Note: the PDK is modified. The flow below ran on IHP SG13G2 with a modified .lib file, in which the cells' delays, pin capacitances and power were randomly rescaled. The results are therefore not those of the original IHP SG13G2. The other PDK files (.lef, .gds, wire RC) are unchanged.

### config.mk
export PLATFORM = ihp-sg13g2
export DESIGN_NAME = fpu_arbiter
export DESIGN_NICKNAME = d
export VERILOG_FILES = /design/src/rtl/fpu_arbiter.sv
export SDC_FILE = /design/constraint.sdc
export NUM_CORES = 1
export LEC_CHECK = 0
export BUFFER_PORTS_ARGS = -buffer_cell sg13g2_buf_2
export CORE_UTILIZATION = 41
export CTS_CLUSTER_DIAMETER = 80
export DETAILED_ROUTE_END_ITERATION = 8
export LIB_FILES = /design/modified/sg13g2_stdcell_typ_1p20V_25C.lib
export PLACE_DENSITY = 0.69
export SYNTH_ARGS = -nofsm -noshare
export SYNTH_HDL_FRONTEND = slang
export SYNTH_SLANG_ARGS = --single-unit
### constraint.sdc
create_clock -name clock -period 6.1 [get_ports clock]
set_clock_uncertainty 0.2 [all_clocks]
set_input_delay 0.305 -clock clock [delete_from_list [all_inputs] [get_ports clock]]
set_output_delay 0.305 -clock clock [all_outputs]
set_load 0.005 [all_outputs]
### src/rtl/fpu_arbiter.sv
// Round-robin sharing of one fpu between N requesters, with an issue-to-result watchdog.
// state | meaning: IDLE no op | ISSUE input_rdy up | WAIT await output_rdy | ACK output_ack up | RESP hold response
module fpu_arbiter #(
    parameter int          N              = 2,
    parameter int          TIMEOUT_CYCLES = 64,
    parameter logic [31:0] NAN_VALUE      = 32'hFFFF_FFFF
) (
    input  logic              clock,
    input  logic              reset,
    input  logic [N-1:0]      req_valid,
    input  logic [4*N-1:0]    req_op,
    input  logic [32*N-1:0]   req_a,
    input  logic [32*N-1:0]   req_b,
    output logic [N-1:0]      req_ready,
    output logic [N-1:0]      rsp_valid,
    output logic [31:0]       rsp_result,
    output logic              rsp_error,
    input  logic [N-1:0]      rsp_ack,
    output logic [3:0]        fpu_operation,
    output logic [31:0]       fpu_data_a,
    output logic [31:0]       fpu_data_b,
    output logic              fpu_input_rdy,
    input  logic              fpu_input_ack,
    input  logic              fpu_output_rdy,
    output logic              fpu_output_ack,
    input  logic [31:0]       fpu_result,
    output logic              fpu_flush,
    output logic              busy
);

    localparam int ID_W  = $clog2(N);
    localparam int CNT_W = $clog2(TIMEOUT_CYCLES + 1);
    localparam logic [CNT_W-1:0] CNT_LAST = CNT_W'(TIMEOUT_CYCLES - 1);

    typedef enum logic [2:0] {
        S_IDLE,
        S_ISSUE,
        S_WAIT,
        S_ACK,
        S_RESP
    } state_t;

    state_t            state_q, state_d;
    logic [ID_W-1:0]   rr_ptr_q, rr_ptr_d;
    logic [ID_W-1:0]   id_q, id_d;
    logic [3:0]        op_q, op_d;
    logic [31:0]       a_q, a_d;
    logic [31:0]       b_q, b_d;
    logic [31:0]       result_q, result_d;
    logic              error_q, error_d;
    logic [CNT_W-1:0]  cnt_q, cnt_d;
    logic              flush_q, flush_d;

    logic              gnt_found;
    logic [ID_W-1:0]   gnt_id;
    logic [ID_W:0]     cand;
    logic [N-1:0]      grant_pulse;
    logic              abort;
    logic              cnt_at_limit;

    // Scan rr_ptr, rr_ptr+1, ... wrapping at N; first valid requester wins.
    always_comb begin
        gnt_found = 1'b0;
        gnt_id    = '0;
        cand      = '0;
        for (int k = 0; k < N; k++) begin
            cand = {1'b0, rr_ptr_q} + (ID_W+1)'(k);
            if (cand >= (ID_W+1)'(N)) begin
                cand = cand - (ID_W+1)'(N);
            end
            if (!gnt_found && req_valid[cand[ID_W-1:0]]) begin
                gnt_found = 1'b1;
                gnt_id    = cand[ID_W-1:0];
            end
        end
    end

    always_comb begin
        state_d        = state_q;
        rr_ptr_d       = rr_ptr_q;
        id_d           = id_q;
        op_d           = op_q;
        a_d            = a_q;
        b_d            = b_q;
        result_d       = result_q;
        error_d        = error_q;
        cnt_d          = cnt_q;
        flush_d        = 1'b0;
        abort          = 1'b0;
        grant_pulse    = '0;
        rsp_valid      = '0;
        rsp_result     = '0;
        rsp_error      = 1'b0;
        fpu_input_rdy  = 1'b0;
        fpu_output_ack = 1'b0;
        fpu_operation  = '0;
        fpu_data_a     = '0;
        fpu_data_b     = '0;
        cnt_at_limit   = (cnt_q == CNT_LAST);

        case (state_q)
            S_IDLE: begin
                if (gnt_found) begin
                    grant_pulse[gnt_id] = 1'b1;
                    id_d    = gnt_id;
                    op_d    = req_op[4*gnt_id +: 4];
                    a_d     = req_a[32*gnt_id +: 32];
                    b_d     = req_b[32*gnt_id +: 32];
                    cnt_d   = '0;
                    error_d = 1'b0;
                    state_d = S_ISSUE;
                end
            end
            S_ISSUE: begin
                fpu_input_rdy = 1'b1;
                cnt_d = cnt_q + 1'b1;
                if (fpu_input_ack) begin
                    state_d = S_WAIT;
                end else if (cnt_at_limit) begin
                    abort = 1'b1;
                end
            end
            S_WAIT: begin
                cnt_d = cnt_q + 1'b1;
                if (fpu_output_rdy) begin
                    result_d = fpu_result;
                    state_d  = S_ACK;
                end else if (cnt_at_limit) begin
                    abort = 1'b1;
                end
            end
            S_ACK: begin
                fpu_output_ack = 1'b1;
                if (!fpu_output_rdy) begin
                    state_d = S_RESP;
                end
            end
            S_RESP: begin
                rsp_valid[id_q] = 1'b1;
                rsp_result      = result_q;
                rsp_error       = error_q;
                if (rsp_ack[id_q]) begin
                    rr_ptr_d = (id_q == ID_W'(N - 1)) ? '0 : id_q + 1'b1;
                    cnt_d    = '0;
                    error_d  = 1'b0;
                    state_d  = S_IDLE;
                end
            end
            default: state_d = S_IDLE;
        endcase

        // A handshake exit in the same cycle has already pre-empted abort above.
        if (abort) begin
            result_d = NAN_VALUE;
            error_d  = 1'b1;
            flush_d  = 1'b1;
            state_d  = S_RESP;
        end

        if (state_q == S_ISSUE || state_q == S_WAIT || state_q == S_ACK) begin
            fpu_operation = op_q;
            fpu_data_a    = a_q;
            fpu_data_b    = b_q;
        end
    end

    always_ff @(posedge clock or posedge reset) begin
        if (reset) begin
            state_q  <= S_IDLE;
            rr_ptr_q <= '0;
            id_q     <= '0;
            op_q     <= '0;
            a_q      <= '0;
            b_q      <= '0;
            result_q <= '0;
            error_q  <= 1'b0;
            cnt_q    <= '0;
            flush_q  <= 1'b0;
        end else begin
            state_q  <= state_d;
            rr_ptr_q <= rr_ptr_d;
            id_q     <= id_d;
            op_q     <= op_d;
            a_q      <= a_d;
            b_q      <= b_d;
            result_q <= result_d;
            error_q  <= error_d;
            cnt_q    <= cnt_d;
            flush_q  <= flush_d;
        end
    end

    // Grant is combinational in IDLE, so mask it while reset holds the FSM.
    assign req_ready = reset ? '0 : grant_pulse;
    assign fpu_flush = flush_q;
    assign busy      = (state_q != S_IDLE);

endmodule

### ihp-sg13g2_excerpts/config.mk
# Some lines of ihp-sg13g2/config.mk
# A value set with ?= is a default, which the design's own settings replace.
export DONT_USE_CELLS += \
sg13g2_lgcp_1 \
sg13g2_sighold \
sg13g2_slgcp_1 \
sg13g2_dfrbp_2
export MIN_ROUTING_LAYER    ?= Metal2
export MAX_ROUTING_LAYER    ?= Metal5
### ihp-sg13g2_excerpts/tech.lef
# Some lines of ihp-sg13g2/lef/sg13g2_tech.lef
LAYER Metal2
  TYPE ROUTING ;
  DIRECTION VERTICAL ;
  PITCH 0.48 ;
  WIDTH 0.20 ;
END Metal2
LAYER Metal3
  TYPE ROUTING ;
  DIRECTION HORIZONTAL ;
  PITCH 0.42 ;
  WIDTH 0.20 ;
END Metal3
LAYER Metal4
  TYPE ROUTING ;
  DIRECTION VERTICAL ;
  PITCH 0.48 ;
  WIDTH 0.20 ;
END Metal4
LAYER Metal5
  TYPE ROUTING ;
  DIRECTION HORIZONTAL ;
  PITCH 0.42 ;
  WIDTH 0.20 ;
END Metal5
# Some lines of ihp-sg13g2/lef/sg13g2_stdcell.lef
SITE CoreSite
  CLASS CORE ;
  SIZE 0.48 BY 3.78 ;
END CoreSite
### ihp-sg13g2_excerpts/setRC.tcl
# Some lines of ihp-sg13g2/setRC.tcl
# Resistance in kohm and capacitance in pF, per um of wire. Final timing uses extracted values instead.
set_layer_rc -layer Metal2 -resistance 2.53519E-03 -capacitance 1.69121E-04
set_layer_rc -layer Metal3 -resistance 1.54329E-03 -capacitance 1.82832E-04
set_layer_rc -layer Metal4 -resistance 6.31424E-04 -capacitance 1.66454E-04
set_layer_rc -layer Metal5 -resistance 6.84051E-04 -capacitance 8.57431E-05
set_wire_rc -signal -resistance 2.07259E-03 -capacitance 1.73072E-04
set_wire_rc -clock -resistance 2.48603E-03 -capacitance 1.44812E-04
### ihp-sg13g2_excerpts/modified/cells.lib
/* modified .lib (not the original values) */
/* An excerpt, not the whole library; the values are the modified ones that the flow read. Cells:
   for some kinds of gate, the type with the most total area after synthesis of run 1. It also
   covers part of the worst setup path after layout of run 1. Delay tables are given for some arcs
   of that path, cut to the rows and columns near its slews and loads. The other tables are samples,
   cut to their first index points. Everything else is left out. */
/* /design/modified/sg13g2_stdcell_typ_1p20V_25C.lib (modified) */
library (sg13g2_stdcell_typ_1p20V_25C) {
  delay_model : table_lookup;
  capacitive_load_unit (1,pf);
  leakage_power_unit : "1pW";
  time_unit : "1ns";
  voltage_unit : "1V";
  nom_voltage : 1.2;
  power_lut_template (POWER_7x7ds1) {
    variable_1 : input_transition_time;
    variable_2 : total_output_net_capacitance;
  }
  lu_table_template (TIMING_DELAY_7x7ds1) {
    variable_1 : input_net_transition;
    variable_2 : total_output_net_capacitance;
  }
  power_lut_template (passive_POWER_7x1ds1) {
    variable_1 : input_transition_time;
  }
  cell (sg13g2_a21oi_1) {
    area : 9.072;
    cell_leakage_power : 119.056;
    pin (Y) {
      direction : "output";
      function : "!((A1*A2)+B1)";
      timing () {
        related_pin : "A1";
        timing_sense : negative_unate;
        timing_type : combinational;
        cell_rise (TIMING_DELAY_7x7ds1) {
          index_1 ("0.0186, 0.0966, 0.174");
          index_2 ("0.001, 0.0234");
          values ( \
            "0.0525394, 0.200147", \
            "0.0813655, 0.236501", \
            "0.097145, 0.267066" \
          );
        }
      }
    }
    pin (A1) {
      direction : "input";
      capacitance : 0.00355643;
    }
    pin (A2) {
      direction : "input";
      capacitance : 0.0035984;
    }
    pin (B1) {
      direction : "input";
      capacitance : 0.00339638;
    }
  }
  cell (sg13g2_and2_1) {
    area : 9.072;
    cell_leakage_power : 138.986;
    pin (X) {
      direction : "output";
      function : "(A*B)";
      timing () {
        related_pin : "B";
        timing_sense : positive_unate;
        timing_type : combinational;
        cell_rise (TIMING_DELAY_7x7ds1) {
          index_1 ("0.0966, 0.174");
          index_2 ("0.001, 0.0234, 0.039");
          values ( \
            "0.127227, 0.214267, 0.268825", \
            "0.153575, 0.242113, 0.296741" \
          );
        }
      }
      internal_power () {
        related_pin : "B";
        rise_power (POWER_7x7ds1) {
          index_1 ("0.0186, 0.0966, 0.174");
          index_2 ("0.001, 0.0234");
          values ( \
            "0.0061981, 0.00651733", \
            "0.00600255, 0.00628832", \
            "0.00596693, 0.00620514" \
          );
        }
      }
    }
    pin (A) {
      direction : "input";
      capacitance : 0.00300022;
    }
    pin (B) {
      direction : "input";
      capacitance : 0.00299262;
    }
  }
  cell (sg13g2_buf_2) {
    area : 9.072;
    pin (X) {
      direction : "output";
      function : "A";
      timing () {
        related_pin : "A";
        timing_sense : positive_unate;
        timing_type : combinational;
        cell_rise (TIMING_DELAY_7x7ds1) {
          index_1 ("0.0186, 0.0966");
          index_2 ("0.001, 0.0468");
          values ( \
            "0.0700854, 0.157753", \
            "0.116886, 0.205904" \
          );
        }
      }
    }
    pin (A) {
      direction : "input";
      capacitance : 0.0024883;
    }
  }
  cell (sg13g2_buf_8) {
    area : 23.5872;
    cell_leakage_power : 561.079;
    pin (X) {
      direction : "output";
      function : "A";
    }
    pin (A) {
      direction : "input";
      capacitance : 0.00813749;
    }
  }
  cell (sg13g2_dfrbpq_1) {
    area : 48.9888;
    cell_leakage_power : 536.042;
    pin (Q) {
      direction : "output";
      function : "IQ";
      timing () {
        related_pin : "CLK";
        timing_sense : non_unate;
        timing_type : rising_edge;
        cell_rise (TIMING_DELAY_7x7ds1) {
          index_1 ("0.0186, 0.0966");
          index_2 ("0.0234, 0.039, 0.0648");
          values ( \
            "0.228203, 0.272818, 0.346844", \
            "0.267493, 0.312228, 0.385885" \
          );
        }
      }
    }
    pin (CLK) {
      direction : "input";
      capacitance : 0.00274198;
      internal_power () {
        rise_power (passive_POWER_7x1ds1) {
          index_1 ("0.0186, 0.0966");
          values ( \
            "0.0127038, 0.0122596" \
          );
        }
      }
    }
    pin (D) {
      direction : "input";
      capacitance : 0.00140542;
    }
    pin (RESET_B) {
      direction : "input";
      capacitance : 0.00503579;
    }
    ff (IQ,IQN) {
      clear : "RESET_B'";
      clocked_on : "CLK";
      next_state : "D";
    }
  }
  cell (sg13g2_inv_1) {
    area : 5.4432;
    cell_leakage_power : 47.8824;
    pin (Y) {
      direction : "output";
      function : "!(A)";
      timing () {
        related_pin : "A";
        timing_sense : negative_unate;
        timing_type : combinational;
        cell_rise (TIMING_DELAY_7x7ds1) {
          index_1 ("0.0186, 0.0966");
          index_2 ("0.001, 0.0234, 0.039");
          values ( \
            "0.0187139, 0.0772562, 0.116605", \
            "0.0362484, 0.115915, 0.156831" \
          );
        }
      }
    }
    pin (A) {
      direction : "input";
      capacitance : 0.00223661;
    }
  }
  cell (sg13g2_mux2_1) {
    area : 18.144;
    cell_leakage_power : 172.437;
    pin (X) {
      direction : "output";
      function : "(!S*A0)+(S*A1)";
      timing () {
        related_pin : "A0";
        timing_sense : positive_unate;
        timing_type : combinational;
        cell_rise (TIMING_DELAY_7x7ds1) {
          index_1 ("0.0186, 0.0966, 0.174");
          index_2 ("0.001, 0.0234, 0.039");
          values ( \
            "0.0956479, 0.181146, 0.234887", \
            "0.138643, 0.224544, 0.278402", \
            "0.167901, 0.254883, 0.308914" \
          );
        }
      }
    }
    pin (A0) {
      direction : "input";
      capacitance : 0.00286397;
    }
    pin (A1) {
      direction : "input";
      capacitance : 0.00297115;
    }
    pin (S) {
      direction : "input";
      capacitance : 0.00520182;
    }
  }
  cell (sg13g2_nand2_1) {
    area : 7.2576;
    cell_leakage_power : 49.5598;
    pin (Y) {
      direction : "output";
      function : "!(A*B)";
      timing () {
        related_pin : "A";
        timing_sense : negative_unate;
        timing_type : combinational;
        cell_rise (TIMING_DELAY_7x7ds1) {
          index_1 ("0.0186, 0.0966");
          index_2 ("0.001, 0.0234");
          values ( \
            "0.0272616, 0.104232", \
            "0.0524467, 0.155416" \
          );
        }
      }
    }
    pin (A) {
      direction : "input";
      capacitance : 0.00265506;
    }
    pin (B) {
      direction : "input";
      capacitance : 0.00273987;
    }
  }
  cell (sg13g2_nor2_1) {
    area : 7.2576;
    cell_leakage_power : 67.9973;
    pin (Y) {
      direction : "output";
      function : "!(A+B)";
      timing () {
        related_pin : "B";
        timing_sense : negative_unate;
        timing_type : combinational;
        cell_rise (TIMING_DELAY_7x7ds1) {
          index_1 ("0.0186, 0.0966");
          index_2 ("0.0234, 0.039");
          values ( \
            "0.206497, 0.317312", \
            "0.249921, 0.360859" \
          );
        }
      }
    }
    pin (A) {
      direction : "input";
      capacitance : 0.00307109;
    }
    pin (B) {
      direction : "input";
      capacitance : 0.00294825;
    }
  }
  cell (sg13g2_o21ai_1) {
    area : 9.072;
    cell_leakage_power : 81.0496;
    pin (Y) {
      direction : "output";
      function : "!((A1+A2)*B1)";
      timing () {
        related_pin : "A1";
        timing_sense : negative_unate;
        timing_type : combinational;
        cell_rise (TIMING_DELAY_7x7ds1) {
          index_1 ("0.0186, 0.0966, 0.174");
          index_2 ("0.001, 0.0234, 0.039");
          values ( \
            "0.0715204, 0.239281, 0.354153", \
            "0.102023, 0.273954, 0.389129", \
            "0.121856, 0.303629, 0.419225" \
          );
        }
      }
      internal_power () {
        related_pin : "B1";
        rise_power (POWER_7x7ds1) {
          index_1 ("0.0186, 0.0966");
          index_2 ("0.001, 0.0234, 0.039");
          values ( \
            "0.00144996, 0.00188966, 0.00188313", \
            "0.00131865, 0.00168758, 0.00172094" \
          );
        }
      }
    }
    pin (A1) {
      direction : "input";
      capacitance : 0.00357384;
    }
    pin (A2) {
      direction : "input";
      capacitance : 0.00354104;
    }
    pin (B1) {
      direction : "input";
      capacitance : 0.00340221;
    }
  }
  cell (sg13g2_or3_1) {
    area : 12.7008;
    cell_leakage_power : 70.7153;
    pin (X) {
      direction : "output";
      function : "(A+B+C)";
      timing () {
        related_pin : "A";
        timing_sense : positive_unate;
        timing_type : combinational;
        cell_rise (TIMING_DELAY_7x7ds1) {
          index_1 ("0.0186, 0.0966, 0.174");
          index_2 ("0.001, 0.0234");
          values ( \
            "0.0593919, 0.121621", \
            "0.0970066, 0.159599", \
            "0.12258, 0.186177" \
          );
        }
      }
    }
    pin (A) {
      direction : "input";
      capacitance : 0.00217915;
    }
    pin (B) {
      direction : "input";
      capacitance : 0.00212321;
    }
    pin (C) {
      direction : "input";
      capacitance : 0.00201859;
    }
  }
  cell (sg13g2_xnor2_1) {
    area : 14.5152;
    cell_leakage_power : 206.453;
    pin (Y) {
      direction : "output";
      function : "!(A^B)";
      timing () {
        related_pin : "A";
        timing_sense : non_unate;
        timing_type : combinational;
        cell_rise (TIMING_DELAY_7x7ds1) {
          index_1 ("0.0186, 0.0966, 0.174");
          index_2 ("0.001, 0.0234");
          values ( \
            "0.0451488, 0.154724", \
            "0.0680084, 0.181424", \
            "0.0822092, 0.204485" \
          );
        }
      }
    }
    pin (A) {
      direction : "input";
      capacitance : 0.00624019;
    }
    pin (B) {
      direction : "input";
      capacitance : 0.00564802;
    }
  }
}
# results with the modified .lib
Word-level counts from Yosys, hierarchy flattened --
Cells that the tools add are included.
Cells by class: add/subtract/negate cells 5, order comparisons 8, equal/unequal tests 12, shifts and indexed selects 3, mux-type cells 50, reductions and logical operators 19
Operator list (number):
- $mux 32 | 6
- $shiftx 64x7->32 | 2
- $mux 1 | 25
- $pmux 7 s3 | 1
- $mux 3 | 6
- $ne 3x3->1 const B | 5
- $pmux 3 s5 | 1
- $mux 7 | 2
- $reduce_bool 3->1 | 3
- $lt 1x2->1 const B | 4
- $mux 2 | 4
- $shiftx 8x4->4 | 1
- $add 7x1->7 const B | 1
- $eq 7x6->1 const B | 1
- $eq 3x2->1 const B | 2
- $reduce_and 2->1 | 3
- $reduce_and 3->1 | 2
- $reduce_and 5->1 | 1
- $mux 4 | 1
- $ne 2x2->1 const B | 2
- $pmux 1 s2 | 2
- $reduce_bool 2->1 | 2
- $eq 3x1->1 const B | 1
- $eq 3x3->1 const B | 1
- other kinds (12) | 18
Storage, ports and cells: register bits 114, bits of input ports 176, word-level logic and storage cells 107

Longest topological paths before layout --
Gate-level depths: netlist of run 1.
word-level depth 15, depth in mapped cells 10

Least setup slack after synthesis of run 1 --
OpenSTA, ideal clock, no wires.
path kind register to output, start point reg state_q[1], end point out req_ready[0], arrival 1.064 ns, required time 5.595 ns, setup slack 4.531 ns, stages on the path, launching flop included 10, cell sequence dfrbpq_1 buf_8 or2_1 buf_4 nor2_2 nand2b_2 buf_4 buf_16 buf_16 nor3_2
On the way: longest elaborated chain between the ends 3
Ends and longest elaborated chain:
- start: declaration | line 43 | state_t state_q, state_d;
- start signal: assignment | line 180 | state_q <= state_d;
- $logic_not 3->1 | line 101 | case (state_q)
- $mux 2 | line 101
- $mux 2 | line 194 | assign req_ready = reset ? '0 : grant_pulse;
- end: declaration | line 14 | output logic [N-1:0] req_ready,
Every way passes these cells.

Worst setup path after layout of run 1 --
start point reg state_q[0], end point out fpu_data_b[18]
On the way: longest elaborated chain between the ends 4, elaborated cells between the ends (all ways) 6, classes of those cells eq/ne (3); mux (1); reduce/logical (2)
Ends and longest elaborated chain:
- $eq 3x1->1 or $eq 3x2->1 (tied branches) | line 160 | if (state_q == S_ISSUE || state_q == S_WAIT || state_q == S_ACK) begin
- $logic_or 1x1->1 | line 160
- $logic_or 1x1->1 * | line 160
- $mux 32 * | line 160
- end: declaration | line 21 | output logic [31:0] fpu_data_b,
Every way passes the cells marked *; elsewhere a longest branch is shown, timed or not.

The excerpt's cells in the synthesized netlist of run 1 --
Instances and area:
- dfrbpq_1 | number 114, total area 5584.7 um2
- and2_1 | number 176, total area 1596.7 um2
- o21ai_1 | number 109, total area 988.8 um2
- a21oi_1 | number 70, total area 635.0 um2
- nand2_1 | number 73, total area 529.8 um2
- nor2_1 | number 71, total area 515.3 um2
- buf_8 | number 14, total area 330.2 um2
- buf_2 | number 26, total area 235.9 um2
- mux2_1 | number 4, total area 72.6 um2
- inv_1 | number 7, total area 38.1 um2
- or3_1 | number 2, total area 25.4 um2
- xnor2_1 | number 1, total area 14.5 um2
- types not in the excerpt (19) | number 57, total area 667.6 um2
- all cells | number 724, total area 11234.7 um2

Cell delays on the worst setup path of the routed design of run 1 --
Loads are pin plus wire capacitance. Wire resistance can move a delay away from a plain table lookup.
Start of the path: path kind register to output, clock arrival at the launching flip-flop 0.4571 ns
Arcs:
- dfrbpq_1 | arc CLK->Q, transitions rise->rise, input wire delay 0.0000 ns, input slew 0.0277 ns, load capacitance 0.0260 pF, arc delay 0.2400 ns
- nor2_1 | arc B->Y, transitions rise->fall, input wire delay 0.0001 ns, input slew 0.1146 ns, load capacitance 0.0032 pF, arc delay 0.0665 ns
- nor2_1 | arc B->Y, transitions fall->rise, input wire delay 0.0000 ns, input slew 0.0432 ns, load capacitance 0.0352 pF, arc delay 0.3036 ns
- buf_1 | arc A->X, transitions rise->rise, input wire delay 0.0009 ns, input slew 0.3683 ns, load capacitance 0.0226 pF, arc delay 0.2574 ns
- buf_1 | arc A->X, transitions rise->rise, input wire delay 0.0004 ns, input slew 0.1285 ns, load capacitance 0.0433 pF, arc delay 0.2663 ns
- buf_1 | arc A->X, transitions rise->rise, input wire delay 0.0011 ns, input slew 0.2268 ns, load capacitance 0.0266 pF, arc delay 0.2379 ns
- buf_1 | arc A->X, transitions rise->rise, input wire delay 0.0002 ns, input slew 0.1440 ns, load capacitance 0.0307 pF, arc delay 0.2285 ns
- and2_1 | arc B->X, transitions rise->rise, input wire delay 0.0003 ns, input slew 0.1642 ns, load capacitance 0.0078 pF, arc delay 0.1770 ns
- buf_2 | arc A->X, transitions rise->rise, input wire delay 0.0001 ns, input slew 0.0578 ns, load capacitance 0.0116 pF, arc delay 0.1140 ns
At the end point: arrival 2.3517 ns, required time 5.5950 ns, setup slack 3.2433 ns

# results with the modified .lib
==> summary.md, run 1 <==
| Metric | Value |
|---|---|
| Outcome | complete, but fails checks |
| Failing checks | max-fanout violations |
| # port buffers | 284 |
| Area growth, synth to finish | 60.74% |
| CP max FO | 8 |
| Setup TNS | 0 ps |
| Antenna violations before repair | 0 |
| Register area | 5585 um^2 |
| Synth cell count leaders | 176 x and2_1, 114 x dfrbpq_1, 109 x o21ai_1 |
| Synthesized area | 11230 um^2 |
| Clock tree buffer depth | 3 |
| Number of global-route vias before repair | 7106 |
| Root Buffer | buf_8 |
| Most common cell in the netlist | and2_1 |
| Max cap viols | 0 |
| Slew @ Worst Pin | 368.3 ps |
| WL Metal4 | 718 um |
| I/O pin count | 285 |
| Die Wd | 200.5 um |
| Total Routing Usage GR | 0.1045 |
| Dpl cells | 1038 |
| Crit Path Category | reg2out |
| Library cells used by synthesis | 31 |
| Antenna-violating nets left | 0 |
| Final setup viols | 0 |
| Register area share after synthesis | 0.4971 |
| LEAKAGE | 485.8 nW |
| Die area | 40210 um^2 |
| Max-fanout violation count | 1 |
| First-pass GRT wire length | 48230 um |
| Hold Crit Class | in2async |
| WL Metal2 | 17070 um |
| R2r startpoint | rr_ptr_q$_DFFE_PP0P_ |
| Largest net degree at the start of global routing | 17 |
| Clock Pin Slew Worst Setup and Hold Paths | 30 ps |
| Ys Warns | 1 |
| Antenna diodes | 0 |
| R2r endpoint | a_q[13]$_DFFE_PP0P_ |
| Avg Cell Area, Syn | 15.52 um^2 |
| Worst setup SP type | flop |
| Total CTS buffers | 49 |
| First drt pass iteration count | 4 |
| CP required | 5590 ps |
| CP Capture Type | primary output |
| Top_reg_cell synth | dfrbpq_1 |
| Final Max Tran Viols | 0 |
| # Taps | 0 |
| Syn_nets | 900 |
| R2R Setup Slk | 3260 ps |
| Via count of the routed design | 6821 |
| Worst R2R Path Depth | 10 |
| Proportion of layout cells with a drive suffix above 1 | 0.2773 |
| Tmin final | 2857 ps |
| Grt total ovfl | 0 |
| Core ar. | 26840 um^2 |
| Placer congestion estimate | 0.5592 |
| Fin cells | 1273 |
| RSZ-0062 raised after global routing | false |
| TritonCTS Sinks | 114 |
| Nets | 1437 |
| WL final | 32060 um |
| Synth top area share | 0.4971 |
| Leading area contributor after synthesis | dfrbpq_1 |
| CTS HTree Levels | 5 |
| WL Metal3 | 14260 um |
| Power Density | 194.6 nW/um^2 |
| Final Util | 0.6729 |
| Part of the cycle the worst path needs | 0.4683 |
| Fin Hold WS | 33.72 ps |
| Routed WL per cell | 25.19 um |
| FMAX | 350.1 MHz |
| # rows | 43 |
| Synth area leaders | dfrbpq_1 50%, and2_1 14%, o21ai_1 8.8%, a21oi_1 5.7%, nand2_1 4.7% |
| Seq cells post-synth | 114 |
| Crit path capture | fpu_data_b[18] |
| Cell count after synthesis | 724 |
| Initial Util | 0.4186 |
| Multi-input logic area | 4759 um^2 |
| Endpoints failing hold | 0 |
| Vias per inst | 5.358 |
| Dpl hpwl | 22690 um |
| Die Y | 200.5 um |
| Worst Slack Setup Final | 3243 ps |
| Pre-CTS setup slack | 3542 ps |
| Fillers | 1257 |
| WP data arrival | 2350 ps |
| CTS tree | done |
| Setup Buffers After CTS | 0 |
| DRC viols | 0 |
| Max VDD drop | 0.005313 V |
| Critical path origin | state_q[0]$_DFFE_PP0P_ |
| Slew margin rel. | 0.8531 |
| Initial DRC count | 328 |
| Worst-skew pair later-pin latency | 460 ps |
[final cells by class]
type                    instances  share of cell area
inverters                       7            0.002110
repair buffers                547              0.3348
clock buffers                  63             0.09032
multi-input cells             542              0.2635
flip-flops and latches        114              0.3093
[sequential cells by signal, summed over array words and instances (netlist names), 3 cells and up]
signal / cells
a_q: 32
result_q: 32
cnt_q: 7
op_q: 4
b_q: 32
state_q: 3
[repair_timing]
item / 4_1_cts / 5_1_grt
resized for setup: 0 / 0
hold endpoints to repair: 103 / 0
hold buffers: 172 / 0
[kinds of logic after synthesis]
family | after synthesis | share of synthesized area
AND/OR/NAND/NOR | 352 | 0.2649
AO/OA/AOI/OAI | 185 | 0.1510
flip-flops | 114 | 0.4971
buffers and inverters | 68 | 0.07930
multiplexers | 4 | 0.006460
XOR/XNOR | 1 | 0.001292
[stage by stage]
| stage | total power [mW] | area [um^2] |
|---|---|---|
| after floorplan | 2.363 | 11230 |
| after global placement | 2.605 | 13620 |
| after detailed placement | 2.627 | 13620 |
| after CTS | 3.512 | 18060 |
| after global routing | 3.697 | 18060 |
| final | 3.514 | 18060 |
[layer usage]
layer / track usage / vias to the layer above / share of wire
Metal4: 0.0005547 / 2 / 0.022
Metal3: 0.1662 / 114 / 0.44
Metal5: 0 / - / 0.00022
Metal1: - / 3553 / -
Metal2: 0.2607 / 3152 / 0.53
[worst max-delay path, stage by stage (launching register included)]
cell	delay (ps)
dfrbpq_1	240
nor2_1	70
nor2_1	300
buf_1	260
buf_1	270
buf_1	240
buf_1	230
and2_1	180
buf_2	110
[power breakdown]
part / switching [mW] / internal (mW)
clock: 0.291 / 0.525
sequential: 0.122 / 1.68
combinational: 0.512 / 0.384
[how the worst min path moves through the flow]
stage | start | to | slack [ps] | cells after the start
finish | reset | result_q[25]$_DFFE_PP0P_ | 30 | 2
detailed placement | a_q[0]$_DFFE_PP0P_ | a_q[0]$_DFFE_PP0P_ | 100 | 2
floorplan | a_q[0]$_DFFE_PP0P_ | a_q[0]$_DFFE_PP0P_ | 80 | 2
global placement | a_q[8]$_DFFE_PP0P_ | a_q[8]$_DFFE_PP0P_ | 90 | 2
global route | reset | result_q[25]$_DFFE_PP0P_ | 20 | 2
CTS | reset | result_q[25]$_DFFE_PP0P_ | 4 | 2
[placed cells by master (no fill, tap or decap)]
cell	count
buf_2	298
nand3b_1	1
dlygate4sd3_1	172
nor2b_1	3
xnor2_1	1
nand2_1	73
dfrbpq_1	114
nor2_1	71
nor2_2	1
nor3_1	4
or3_1	2
o21ai_1	109
buf_8	33
nand3_1	8
or4_1	1
a21o_1	2
inv_1	7
nand4_1	1
nand2_2	1
buf_16	16
a21oi_1	70
nor3_2	2
and2_1	176
nor4_1	1
buf_1	91
mux2_1	4
a21oi_2	1
nand2b_1	4
or2_1	2
a22oi_1	3
nand2b_2	1
No activity file was read; power rests on OpenSTA's default activity.
==> run 2, diff against run 1 <==
Settings changed: ABC_AREA set to 1.
Clock period 6.1 ns to 2.8 ns, I/O delays scaled along.
# results with the modified .lib
==> run 2 against run 1 <==
- the run still ends with max-fanout violations unresolved
- cell area grew 2.7%
- synthesized area grew 2.5%
- final cell count grew 8.3%
- hold slack worse by 15 ps
- register-to-register slack got worse by 2900 ps
- clock power increased by 120%
- wire length increased by 3.7%
- combinational power rose to 2.9 times the previous value
==> summary.md, run 2 <==
| Metric | Value |
|---|---|
| Outcome | complete, but fails checks |
| Failing checks | max-fanout violations |
| Final Max Tran Viols | 0 (unchanged) |
| WL Metal2 | 17620 um (+3.2%) |
| Antenna diodes | 0 (unchanged) |
| Pwr Total | 8.341 mW (+140%) |
| Clock tree buffer depth | 3 (unchanged) |
| Root Buffer | buf_8 |
| Dpl hpwl | 23310 um (+2.8%) |
| Via count of the routed design | 7165 (+5.0%) |
| R2r startpoint | state_q[0]$_DFFE_PP0P_ |
| Most frequent cells in the layout | 303 x buf_2, 173 x dlygate4sd3_1, 139 x nand2b_1 |
| Seq cells post-synth | 114 (unchanged) |
| Largest net degree at the start of global routing | 17 (unchanged) |
| Hold Crit Class | in2async |
| CP Capture Type | flop |
| Simple logic cell fraction of the synthesized area | 0.2933 (+0.02841) |
| Mux cell area share after synthesis | 0 (-0.006460) |
| Largest family of logic cells by synthesized area | simple AND/OR/NAND/NOR gates |
| Synth top area share | 0.4851 (-0.01204) |
| Biggest regs | a_q (32), b_q (32), result_q (32) |
| Antenna violations before repair | 0 (unchanged) |
| Synth area leaders | dfrbpq_1 49%, nand2b_1 11%, o21ai_1 6.7%, nand2_1 6.4%, nand3_1 5.9% |
| Nets | 1543 (+7.4%) |
| Resize count post-CTS | 0 (unchanged) |
| Syn_nets | 996 (+11%) |
| Ys Warns | 1 (unchanged) |
| CP required | 2920 ps (-2670 ps) |
| Leading area contributor after synthesis | dfrbpq_1 |
| CTS Hold Buffers Added | 173 (+0.58%) |
| Most common cell in the netlist | nand2b_1 |
| First drt pass iteration count | 5 (+1) |
| Placer congestion estimate | 0.6138 (+9.8%) |
| Proportion of layout cells with a drive suffix above 1 | 0.2654 (-0.01189) |
| Worst-skew pair later-pin latency | 460 ps (about the same) |
| R2r endpoint | b_q[24]$_DFFE_PP0P_ |
| Vias per inst | 5.196 (-3.0%) |
| Endpoints failing hold | 0 (unchanged) |
| Die Y | 202.6 um (+1.0%) |
| CP max FO | 8 (unchanged) |
| Final Util | 0.6832 (+0.01038) |
| Compound-Gate Fraction of Synth Area | 0.09576 (-0.05523) |
| CTS HTree Levels | 5 (unchanged) |
| Total CTS buffers | 49 (unchanged) |
| Area growth, synth to finish | 61.11% |
| Tmin final | 2414 ps |
| Dpl cells | 1143 (+10%) |
| Setup Buffers After CTS | 0 (unchanged) |
| # rows | 43 (unchanged) |
| Synthesized area | 11510 um^2 (+2.5%) |
| Slew @ Worst Pin | 452.3 ps (+83.98 ps) |
| Library cells used by synthesis | 23 (-26%) |
| Initial Util | 0.4241 (+0.005480) |
| Max VDD drop | 0.01434 V (+170%) |
| Register area | 5585 um^2 (unchanged) |
| WP data arrival | 2530 ps (+180 ps) |
| Max-fanout violation count | 1 (unchanged) |
| First-pass GRT wire length | 51380 um (+6.5%) |
| R2R Setup Slk | 390 ps (-2870 ps) |
| Synth cell count leaders | 139 x nand2b_1, 122 x inv_1, 114 x dfrbpq_1 |
| Power Density | 449.6 nW/um^2 (+130%) |
| WL final | 33250 um (+3.7%) |
| Die Wd | 202.6 um (+1.0%) |
| Total Routing Usage GR | 0.1079 (+0.003407) |
| CTS tree | done |
| Clock Pin Slew Worst Setup and Hold Paths | 30 ps (about the same) |
| Part of the cycle the worst path needs | 0.8623 |
| Final setup viols | 0 (unchanged) |
| # port buffers | 284 (unchanged) |
| Initial DRC count | 477 (+45%) |
| Multi-input logic area | 4567 um^2 (-4.0%) |
| Grt total ovfl | 0 (unchanged) |
| Commonest non-fill, non-tap cell in the layout | buf_2 |
| Xor and xnor area share after synthesis | 0.007564 (+0.006272) |
| Antenna-violating nets left | 0 (unchanged) |
| Register area share after synthesis | 0.4851 (-0.01204) |
| Worst R2R Path Depth | 9 (-1) |
| Number of global-route vias before repair | 7405 (+4.2%) |
| Top_reg_cell synth | dfrbpq_1 |
| Routed WL per cell | 24.11 um (-4.3%) |
| Crit Path Category | reg2reg |
| Max cap viols | 0 (unchanged) |
| Setup TNS | 0 ps (unchanged) |
| DRC viols | 0 (unchanged) |
| Fillers | 1247 (-0.80%) |
| I/O pin count | 285 (unchanged) |
| LEAKAGE | 473.7 nW (-2.5%) |
| TritonCTS Sinks | 114 (unchanged) |
| Avg Cell Area, Syn | 14.04 um^2 (-9.5%) |
| Cell count after synthesis | 820 (+13%) |
| WL Metal3 | 14180 um (-0.56%) |
| Die area | 41040 um^2 (+2.1%) |
| WL Metal4 | 1442 um (+100%) |
| RSZ-0062 raised after global routing | false |
| Fin cells | 1379 (+8.3%) |
| Core ar. | 27150 um^2 (+1.2%) |
| Slew margin rel. | 0.8196 (-0.03349) |
| Worst setup SP type | flop |
| # Taps | 0 (unchanged) |
| FMAX | 414.2 MHz |
-- run 2: cell count changes after synthesis, moves of 28 or more --
cell,before,now
a21oi_1,70,17
and2_1,176,1
inv_1,7,122
nand2_1,73,101
nand2b_1,4,139
nand3_1,8,75
-- run 2: logic make-up after synthesis --
kind of cell,after synthesis
flip-flops,114
XOR/XNOR,6
AO/OA/AOI/OAI,118
AND/OR/NAND/NOR,405
buffers and inverters,177
-- run 2: worst max-delay path, cell delays in order (launching register included) --
cell	delay, ps
dfrbpq_1	210
nor2_2	110
nand2_1	140
nor2b_2	140
buf_1	220
buf_1	270
buf_1	270
nand3_1	140
dlygate4sd3_1	520
o21ai_1	50
-- run 2: final cells by class --
type                    instances  share of cell area
clock buffers                  63             0.08793
repair buffers                549              0.3281
inverters                     124             0.03678
flip-flops and latches        114              0.3011
multi-input cells             529              0.2462
-- run 2: worst max path at each step --
stage / start / end / slack, ps / cells past startpoint
after global routing: state_q[0]$_DFFE_PP0P_ / b_q[24]$_DFFE_PP0P_ / 130 / 9
after detailed placement: state_q[0]$_DFFE_PP0P_ / op_q[0]$_DFFE_PP0P_ / 910 / 8
after floorplan: reset / a_q[0]$_DFFE_PP0P_ / 470 / 1
after global placement: state_q[2]$_DFFE_PP0P_ / result_q[0]$_DFFE_PP0P_ / 920 / 6
after CTS: state_q[0]$_DFFE_PP0P_ / b_q[21]$_DFFE_PP0P_ / 430 / 9
final: state_q[0]$_DFFE_PP0P_ / b_q[24]$_DFFE_PP0P_ / 390 / 9
-- run 2: layer usage --
metal	part of all wire	up-vias	GRT usage
Metal3	0.43	210	0.1641
Metal5	0	-	0
Metal4	0.043	0	0.004315
Metal2	0.53	3222	0.2762
Metal1	-	3733	-
-- run 2: through the flow --
step / instance area [um^2] / setup slack [ps] / hold WS (ps)
2_1_floorplan: 11510 / 470.8 / 51.12
3_3_place_gp: 14090 / 916.4 / 95.81
5_1_grt: 18550 / 133.7 / 28.37
4_1_cts: 18550 / 433.0 / 17.36
3_5_place_dp: 14090 / 910.8 / 98.55
6_report: 18550 / 385.7 / 19.20
-- run 2: where the power goes --
group          total [mW]  switching [mW]  internal (mW)
registers            3.91           0.159           3.75
clock network        1.79           0.649           1.14
logic                2.64            1.46           1.18
total                8.34            2.27           6.07
==> run 3, diff against run 2 <==
Settings changed: CTS_BUF_LIST set to sg13g2_buf_8.
# results with the modified .lib
==> run 3 against run 2 <==
- the flow still finishes with violations (max-fanout violations)
- flip-flop and latch count unchanged
- final cell count down 0.15%
- wire length is 0.37% lower
- via count rose by 0.18%
- hold slack worse by 11 ps
- combinational power hardly changed
- fmax is 0.10% higher
- die area unchanged
==> summary.md, run 3 (synthesis gave the netlist of run 2 again) <==
| Metric | Value |
|---|---|
| Slew @ Worst Pin | 464.4 ps (+12.07 ps) |
| Hold Crit Class | in2reg |
| Number of global-route vias before repair | 7357 (-0.65%) |
| Vias per inst | 5.213 (+0.33%) |
| Part of the cycle the worst path needs | 0.8614 (-0.0008871) |
| WL Metal3 | 14010 um (-1.2%) |
| Biggest regs | a_q (32), b_q (32), result_q (32) |
| CP max FO | 8 (unchanged) |
| Via count of the routed design | 7178 (+0.18%) |
| Resize count post-CTS | 0 (unchanged) |
| Initial DRC count | 379 (-21%) |
| I/O pin count | 285 (unchanged) |
| Most frequent cells in the layout | 289 x buf_2, 171 x dlygate4sd3_1, 139 x nand2b_1 |
| Core ar. | 27150 um^2 (unchanged) |
| WL Metal4 | 1323 um (-8.3%) |
| Max VDD drop | 0.01862 V (+30%) |
| Final Max Tran Viols | 0 (unchanged) |
| WL final | 33120 um (-0.37%) |
| Total CTS buffers | 49 (unchanged) |
| # Taps | 0 (unchanged) |
| First drt pass iteration count | 5 (unchanged) |
| Fin Hold WS | 8.233 ps (-10.97 ps) |
| TritonCTS Sinks | 114 (unchanged) |
| Grt total ovfl | 0 (unchanged) |
| Largest net degree at the start of global routing | 17 (unchanged) |
| Die Y | 202.6 um (unchanged) |
| Clock Pin Slew Worst Setup and Hold Paths | 30 ps (about the same) |
| Antenna violations before repair | 0 (unchanged) |
| Failing checks | max-fanout violations |
| Nets | 1541 (-0.13%) |
| Switching portion of total power | 0.2767 (+0.004817) |
| Worst-skew pair later-pin latency | 380 ps (-80 ps) |
| CP Capture Type | flop |
| Setup TNS | 0 ps (unchanged) |
| CTS HTree Levels | 5 (unchanged) |
| Placer congestion estimate | 0.6138 (unchanged) |
| Crit Path Category | reg2reg |
| Initial Util | 0.4241 (unchanged) |
| Gate power share | 0.330 (+0.014) |
| Sw Pwr | 2.200 mW (-3.0%) |
| First-pass GRT wire length | 50950 um (-0.83%) |
| Endpoints failing hold | 0 (unchanged) |
| Power Density | 438.8 nW/um^2 (-2.4%) |
| RSZ-0062 raised after global routing | false |
| Fillers | 1303 (+4.5%) |
| Max cap viols | 0 (unchanged) |
| Die area | 41040 um^2 (unchanged) |
| Total Routing Usage GR | 0.1070 (-0.0008711) |
| Final setup viols | 0 (unchanged) |
| WL Metal2 | 17770 um (+0.81%) |
| Clock tree buffer depth | 3 (unchanged) |
| Clock network power share | 0.179 (-0.036) |
| Antenna-violating nets left | 0 (unchanged) |
| Commonest non-fill, non-tap cell in the layout | buf_2 |
| Sequential share of power | 0.492 (+0.023) |
| Slew margin rel. | 0.8148 (-0.004815) |
| DRC viols | 0 (unchanged) |
| # port buffers | 284 (unchanged) |
| Antenna diodes | 0 (unchanged) |
| Die Wd | 202.6 um (unchanged) |
| Max-fanout violation count | 1 (unchanged) |
| FMAX | 414.6 MHz (+0.10%) |
| Internal | 5.750 mW (-5.3%) |
| LEAKAGE | 474.2 nW (+0.11%) |
| Area growth, synth to finish | 57.36% |
| Dpl hpwl | 23310 um (unchanged) |
| Tmin final | 2412 ps (-2.484 ps) |
| Outcome | complete, but fails checks |
| WP data arrival | 2440 ps (-90 ps) |
| Worst setup SP type | flop |
| Routed WL per cell | 24.06 um (-0.23%) |
| CP required | 2830 ps (-90 ps) |
| Root Buffer | buf_8 |
| Proportion of layout cells with a drive suffix above 1 | 0.2556 (-0.009782) |
| # rows | 43 (unchanged) |
| CTS tree | done |
==> run 3: cell types whose count changed in the layout (fill, tap and decap cells not counted), sizes merged <==
cell and change:
dlygate4sd3 -2, inv +14, buf -14
==> run 3: area by class of cell <==
cell class / count / area [um^2] / share of cell area
multi-input combinational: 529 / 4567 / 0.2521
timing repair buffer: 547 / 6053 / 0.3341
clock buffer: 49 / 1156 / 0.06379
inverter: 124 / 682.2 / 0.03765
sequential: 114 / 5585 / 0.3082
clock inverter: 14 / 76.20 / 0.004206
==> run 3: final timing paths <==
check                                       start                        to  slack (ps)  cells past startpoint
min                                fpu_output_rdy  result_q[12]$_DFFE_PP0P_           8                      4
max reg2reg                state_q[0]$_DFFE_PP0P_       b_q[24]$_DFFE_PP0P_         390                      9
min reg2reg                   b_q[17]$_DFFE_PP0P_       b_q[17]$_DFFE_PP0P_         110                      2
min in group asynchronous                   reset       op_q[2]$_DFFE_PP0P_         120                      3
max in group asynchronous                   reset       a_q[11]$_DFFE_PP0P_        1660                      5
max                        state_q[0]$_DFFE_PP0P_       b_q[24]$_DFFE_PP0P_         390                      9
==> run 3: metal layers <==
metal / share of wire / GRT usage
Metal2: 0.54 / 0.2741
Metal5: 0.00075 / 0
Metal3: 0.42 / 0.1624
Metal4: 0.040 / 0.004531
==> run 3: through the flow <==
step                std cells  area, um^2  worst slack [ps]  utilization  power (mW)
global route             1377       18120             139.0       0.6673       8.430
floorplan                 820       11510             470.8            -       5.382
CTS                      1377       18120             427.3       0.6673       7.922
detailed placement       1143       14090             910.8       0.5191       6.180
finish                   1377       18120             388.1       0.6673       7.951
global placement         1143       14090             916.4       0.5191       6.161
==> run 3: power by group through the flow <==
stage | clock network [mW] | logic [mW] | registers, mW
final | 1.42 | 2.62 | 3.91
after global routing | 1.53 | 2.94 | 3.96
after CTS | 1.44 | 2.57 | 3.91
after detailed placement | 0 | 2.25 | 3.93
after global placement | 0 | 2.24 | 3.92
after floorplan | 0 | 1.49 | 3.90
==> run 3: timing repair <==
| item | 4_1_cts | 5_1_grt |
|---|---|---|
| hold buffers | 171 | 0 |
| setup buffers | 0 | 0 |
| hold endpoints to repair | 101 | 0 |
==> run 3: worst max-delay path, cell delays in order, from the launching register on <==
cell and delay (ps):
dfrbpq_1 210, nor2_2 110, nand2_1 140, nor2b_2 140, buf_1 220, buf_1 270
buf_1 270, nand3_1 140, dlygate4sd3_1 520, o21ai_1 50
